[config.mk]
export PLATFORM = asap7
export DESIGN_NAME = sampled_value_tracker
export DESIGN_NICKNAME = d
export VERILOG_FILES = /design/src/rtl/sampled_value_tracker.sv
export SDC_FILE = /design/constraint.sdc
export NUM_CORES = 1
export LEC_CHECK = 0
export ABC_AREA = 0
export BUFFER_PORTS_ARGS = -buffer_cell BUFx4_ASAP7_75t_R
export CAP_MARGIN = 10
export CORE_MARGIN = 1
export CORE_UTILIZATION = 60
export CORNER = WC
export CTS_CLUSTER_SIZE = 10
export DETAILED_ROUTE_END_ITERATION = 8
export GPL_TIMING_DRIVEN = 0
export HOLD_SLACK_MARGIN = 8.0
export PLACE_DENSITY_LB_ADDON = 0.05
export SYNTH_ARGS = -nofsm -noshare
export SYNTH_HDL_FRONTEND = slang
export SYNTH_SLANG_ARGS = --single-unit
[constraint.sdc]
# times in ps, capacitances in fF
create_clock -name clk -period 1530 [get_ports clk]
set_input_delay 76.5 -clock clk [delete_from_list [all_inputs] [get_ports clk]]
set_output_delay 76.5 -clock clk [all_outputs]
set_load 1 [all_outputs]
[src/rtl/sampled_value_tracker.sv]
// Tracks the previous enabled-tick sample of a signal and exposes stable/changed/rose/fell
// flags for the current sample, plus a saturating stable-run length and change count.
module sampled_value_tracker #(
   parameter int WIDTH     = 32,
   parameter int RUN_WIDTH = 16
) (
   input  logic                 clk,
   input  logic                 reset,
   input  logic                 enable,
   input  logic [WIDTH-1:0]     value,
   output logic [WIDTH-1:0]     past_value,
   output logic                 stable,
   output logic                 changed,
   output logic                 rose,
   output logic                 fell,
   output logic [RUN_WIDTH-1:0] run_length,
   output logic [RUN_WIDTH-1:0] change_count
);

   logic [WIDTH-1:0]     past_q;
   logic                 valid_q;
   logic [RUN_WIDTH-1:0] run_q;
   logic [RUN_WIDTH-1:0] cnt_q;

   // Without history the live value is its own past, so the first tick reads as stable.
   always_comb begin
      past_value = valid_q ? past_q : value;
      stable     = (value == past_value);
      changed    = !stable;
      rose       = valid_q && !past_q[0] &&  value[0];
      fell       = valid_q &&  past_q[0] && !value[0];
   end

   always_ff @(posedge clk) begin
      if (reset) begin
         past_q  <= '0;
         valid_q <= 1'b0;
         run_q   <= '0;
         cnt_q   <= '0;
      end else if (enable) begin
         past_q  <= value;
         valid_q <= 1'b1;
         if (changed) begin
            run_q <= '0;
            if (!(&cnt_q)) cnt_q <= cnt_q + RUN_WIDTH'(1);
         end else if (!(&run_q)) begin
            run_q <= run_q + RUN_WIDTH'(1);
         end
      end
   end

   assign run_length   = run_q;
   assign change_count = cnt_q;

endmodule

==> flow_metrics.py <==
metrics = {
    "outcome": {
        "outcome": "complete, no violations",
    },
    "placed_design": {
        "hpwlAfterDp_um": 1050,
        "port_buffers": 101,
        "dp_slack_ps": 965,
        "dp_cells": 706,
        "gp_congestion": 0.526,
    },
    "min_path": {
        "worstHoldPathCells": 3,
        "hp-start": "reset",
        "min_to": "run_length[2]",
        "worstHoldPathType": "in -> reg",
    },
    "routing": {
        "drtAntennaViolNets": 0,
        "routedWlPerCell_um": 1.88,
        "first_pass_iters": 3,
        "finalWirelength_um": 1360,
        "drc_errors": 0,
        "vias": 4950,
        "vias_per_cell": 6.85,
        "first_iter_violations": 88,
    },
    "synth": {
        "synth-seq-cells": 65,
        "syn-num-nets": 568,
        "synth_warnings": 1,
        "avgSynthCellArea_um2": 0.112,
        "seq_area_frac_synth_pct": 31.8,
        "netlist_instances": 533,
        "ys_types": 30,
        "syn_area_um2": 59.5,
    },
    "cts": {
        "hold_buffers": 1,
        "cts_tree": "done",
        "cts_max_level": 3,
        "numCtsBuffers": 9,
        "cts.sinks": 65,
        "clk_latency_ps": 99,
        "cts_root_buf": "BUFx2",
        "path_clk_slew_ps": 55,
        "cts_resized": 0,
        "cts_max_path_buffers": 2,
        "postCtsSetupBuffers": 0,
    },
    "sta": {
        "hold_ws_ps": 33.2,
        "final.min_clock_period_ps": 622,
        "slew_headroom_pct": 68.0,
        "finalSetupTns_ps": 0,
        "tightest_slew_ps": 103,
        "drv_slew": 0,
        "clock_skew_ps": 8.91,
        "finalHoldViolations": 0,
        "max_freq_ghz": 1.61,
        "setup_viol": 0,
        "fin_ws_ps": 908,
        "period_share_pct": 40.7,
        "rsz0062_at_grt": "false",
    },
    "setup_path": {
        "r2r_start": "run_length[1]",
        "crit_required_ps": 1454,
        "crit_type": "reg -> out",
        "ff2ff_setup_slack_ps": 959,
        "r2r-end": "run_length[4]",
        "worstPathArrival_ps": 546,
        "cp_max_fo": 7,
        "startpoint_type": "register",
        "reg2reg_depth": 9,
        "crit_path_end_kind": "output pin",
    },
    "power_and_ir_drop": {
        "p_leak_nw": 964,
        "power_frac_seq_pct": 42.9,
        "peakVddDrop_mv": 0.719,
        "power_density_mw_per_mm2": 1340,
        "p_sw_share_pct": 28.2,
        "clock_power_share_pct": 31.1,
        "combPwrFrac_pct": 26.0,
        "intPower_mw": 0.0702,
        "power.total_mw": 0.0991,
        "power_switching_mw": 0.0280,
    },
    "global_route": {
        "grt_remaining_overflow": 0,
        "grt_usage_pct": 11.9,
        "use_m3_pct": 24.3,
        "grt_pass1_wl_um": 2150,
        "top_usage_layer": "M2",
        "grt_max_degree": 13,
        "grt_pass1_vias": 4695,
        "grtUsagem4_pct": 3.28,
        "gr-usage-m2_pct": 26.0,
    },
    "final_layout": {
        "instances_no_fill": 723,
        "multi_input_area_um2": 31.5,
        "drive_above_1_share_pct": 45.0,
        "seqCellArea_um2": 19.0,
        "syn_to_final_growth_pct": 24.1,
        "num-nets-final": 681,
        "diodes": 0,
        "nFillCells": 529,
    },
    "floorplanning": {
        "core_um2": 96.1,
        "die_h_um": 12.0,
        "die_w_um": 12.0,
        "die_area_um2": 143,
        "pin_count": 103,
        "row_count": 36,
        "initial_core_util_pct": 62.0,
    },
    "run": {
        "maxCapViolations": 0,
    },
}
[per-layer routing]
| metal | wire, um | vias up |
|---|---|---|
| M1 | - | 1948 |
| M2 | 481 | 2617 |
| M3 | 659 | 317 |
| M4 | 145 | 68 |
| M5 | 70 | 0 |
| M6 | 0 | 0 |
| M7 | 0 | - |
[metrics by stage]
stage / area (um^2) / util [%]
6_report: 73.9 / 76.9
5_1_grt: 73.9 / 76.9
4_1_cts: 73.9 / 76.9
3_5_place_dp: 71.9 / 74.9
3_3_place_gp: 71.9 / 74.9
2_1_floorplan: 59.5 / -
[cells in the final DEF, fill, tap and decap left out, drive strengths merged, types with 9 or more instances in the layout]
cell type / n
OA211: 37
AND2: 10
AND3: 20
DFFHQN: 65
AO21: 15
OA21: 39
INV: 105
XNOR2: 14
NAND2: 81
AND4: 10
NOR2: 12
OR4: 9
OR3: 15
BUF: 175
[cell type report]
| type | count | area share [%] |
|---|---|---|
| Buffer | 61 | 6.26 |
| Clock buffer | 12 | 2.03 |
| Clock inverter | 4 | 0.474 |
| Inverter | 101 | 5.98 |
| Multi-Input combinational cell | 306 | 42.7 |
| Sequential cell | 65 | 25.7 |
| Tap cell | 72 | 2.84 |
| Timing Repair Buffer | 102 | 14.1 |
[power by group through the flow]
stage | clock network [mW] | logic [mW] | registers (mW)
after floorplan | 0 | 0.0168 | 0.0440
after CTS | 0.0310 | 0.0257 | 0.0425
final | 0.0308 | 0.0257 | 0.0426
after global routing | 0.0325 | 0.0268 | 0.0427
after global placement | 0 | 0.0254 | 0.0442
after detailed placement | 0 | 0.0256 | 0.0442
[flip-flops by register name, indices dropped and copies added, names as in the netlist]
register,flops
valid_q,1
run_length,16
past_q,32
change_count,16
[cell families (layout without fill, tap and decap cells)]
logic type / count (synthesis) / after routing / share of synthesized area (%)
AND/OR/NAND/NOR: 170 / 170 / 25.8
buffers and inverters: 162 / 280 / 15.2
AO/OA/AOI/OAI: 122 / 122 / 23.4
flip-flops: 65 / 65 / 31.8
XOR/XNOR: 14 / 14 / 3.77
[cell usage after synthesis, drive strengths merged]
cell type,number,area share (%)
INV,101,7.4
NAND2,81,12
DFFHQN,65,32
BUF,61,7.8
OA21,39,6.7
OA211,37,7.2
AND3,20,2.9
AO21,15,2.2
OR3,15,2.2
XNOR2,14,3.8
NOR2,12,1.8
AND2,10,1.5
AND4,10,1.7
OR4,9,1.5
AO22,6,1.3
OA22,6,1.5
OAI21,6,1.2
OR2,6,0.88
OR5,5,0.98
AO221,3,0.73
AOI21,3,0.59
AND5,2,0.39
OAI22,2,0.49
AO222,1,0.29
AO32,1,0.20
AOI211,1,0.29
AOI221,1,0.34
OA31,1,0.37
[how the worst max path moves through the flow]
stage / slack, ps / endpoint / depth (start not counted) / from
2_1_floorplan: 993 / run_length[4] / 9 / run_length[0]
3_3_place_gp: 971 / run_length[4] / 9 / run_length[0]
3_5_place_dp: 965 / run_length[4] / 9 / run_length[0]
4_1_cts: 905 / changed / 7 / past_q[30]
5_1_grt: 880 / changed / 7 / valid_q
6_report: 908 / changed / 7 / past_q[30]
[critical path, cell delays in order (launching register included)]
cell,delay [ps]
DFFHQNx1,95
XNOR2x2,59
OR4x1,58
OR4x1,70
OA31x2,46
NOR2x1,52
INVx1,23
BUFx4,43
Power figures use the tool's default switching activity.
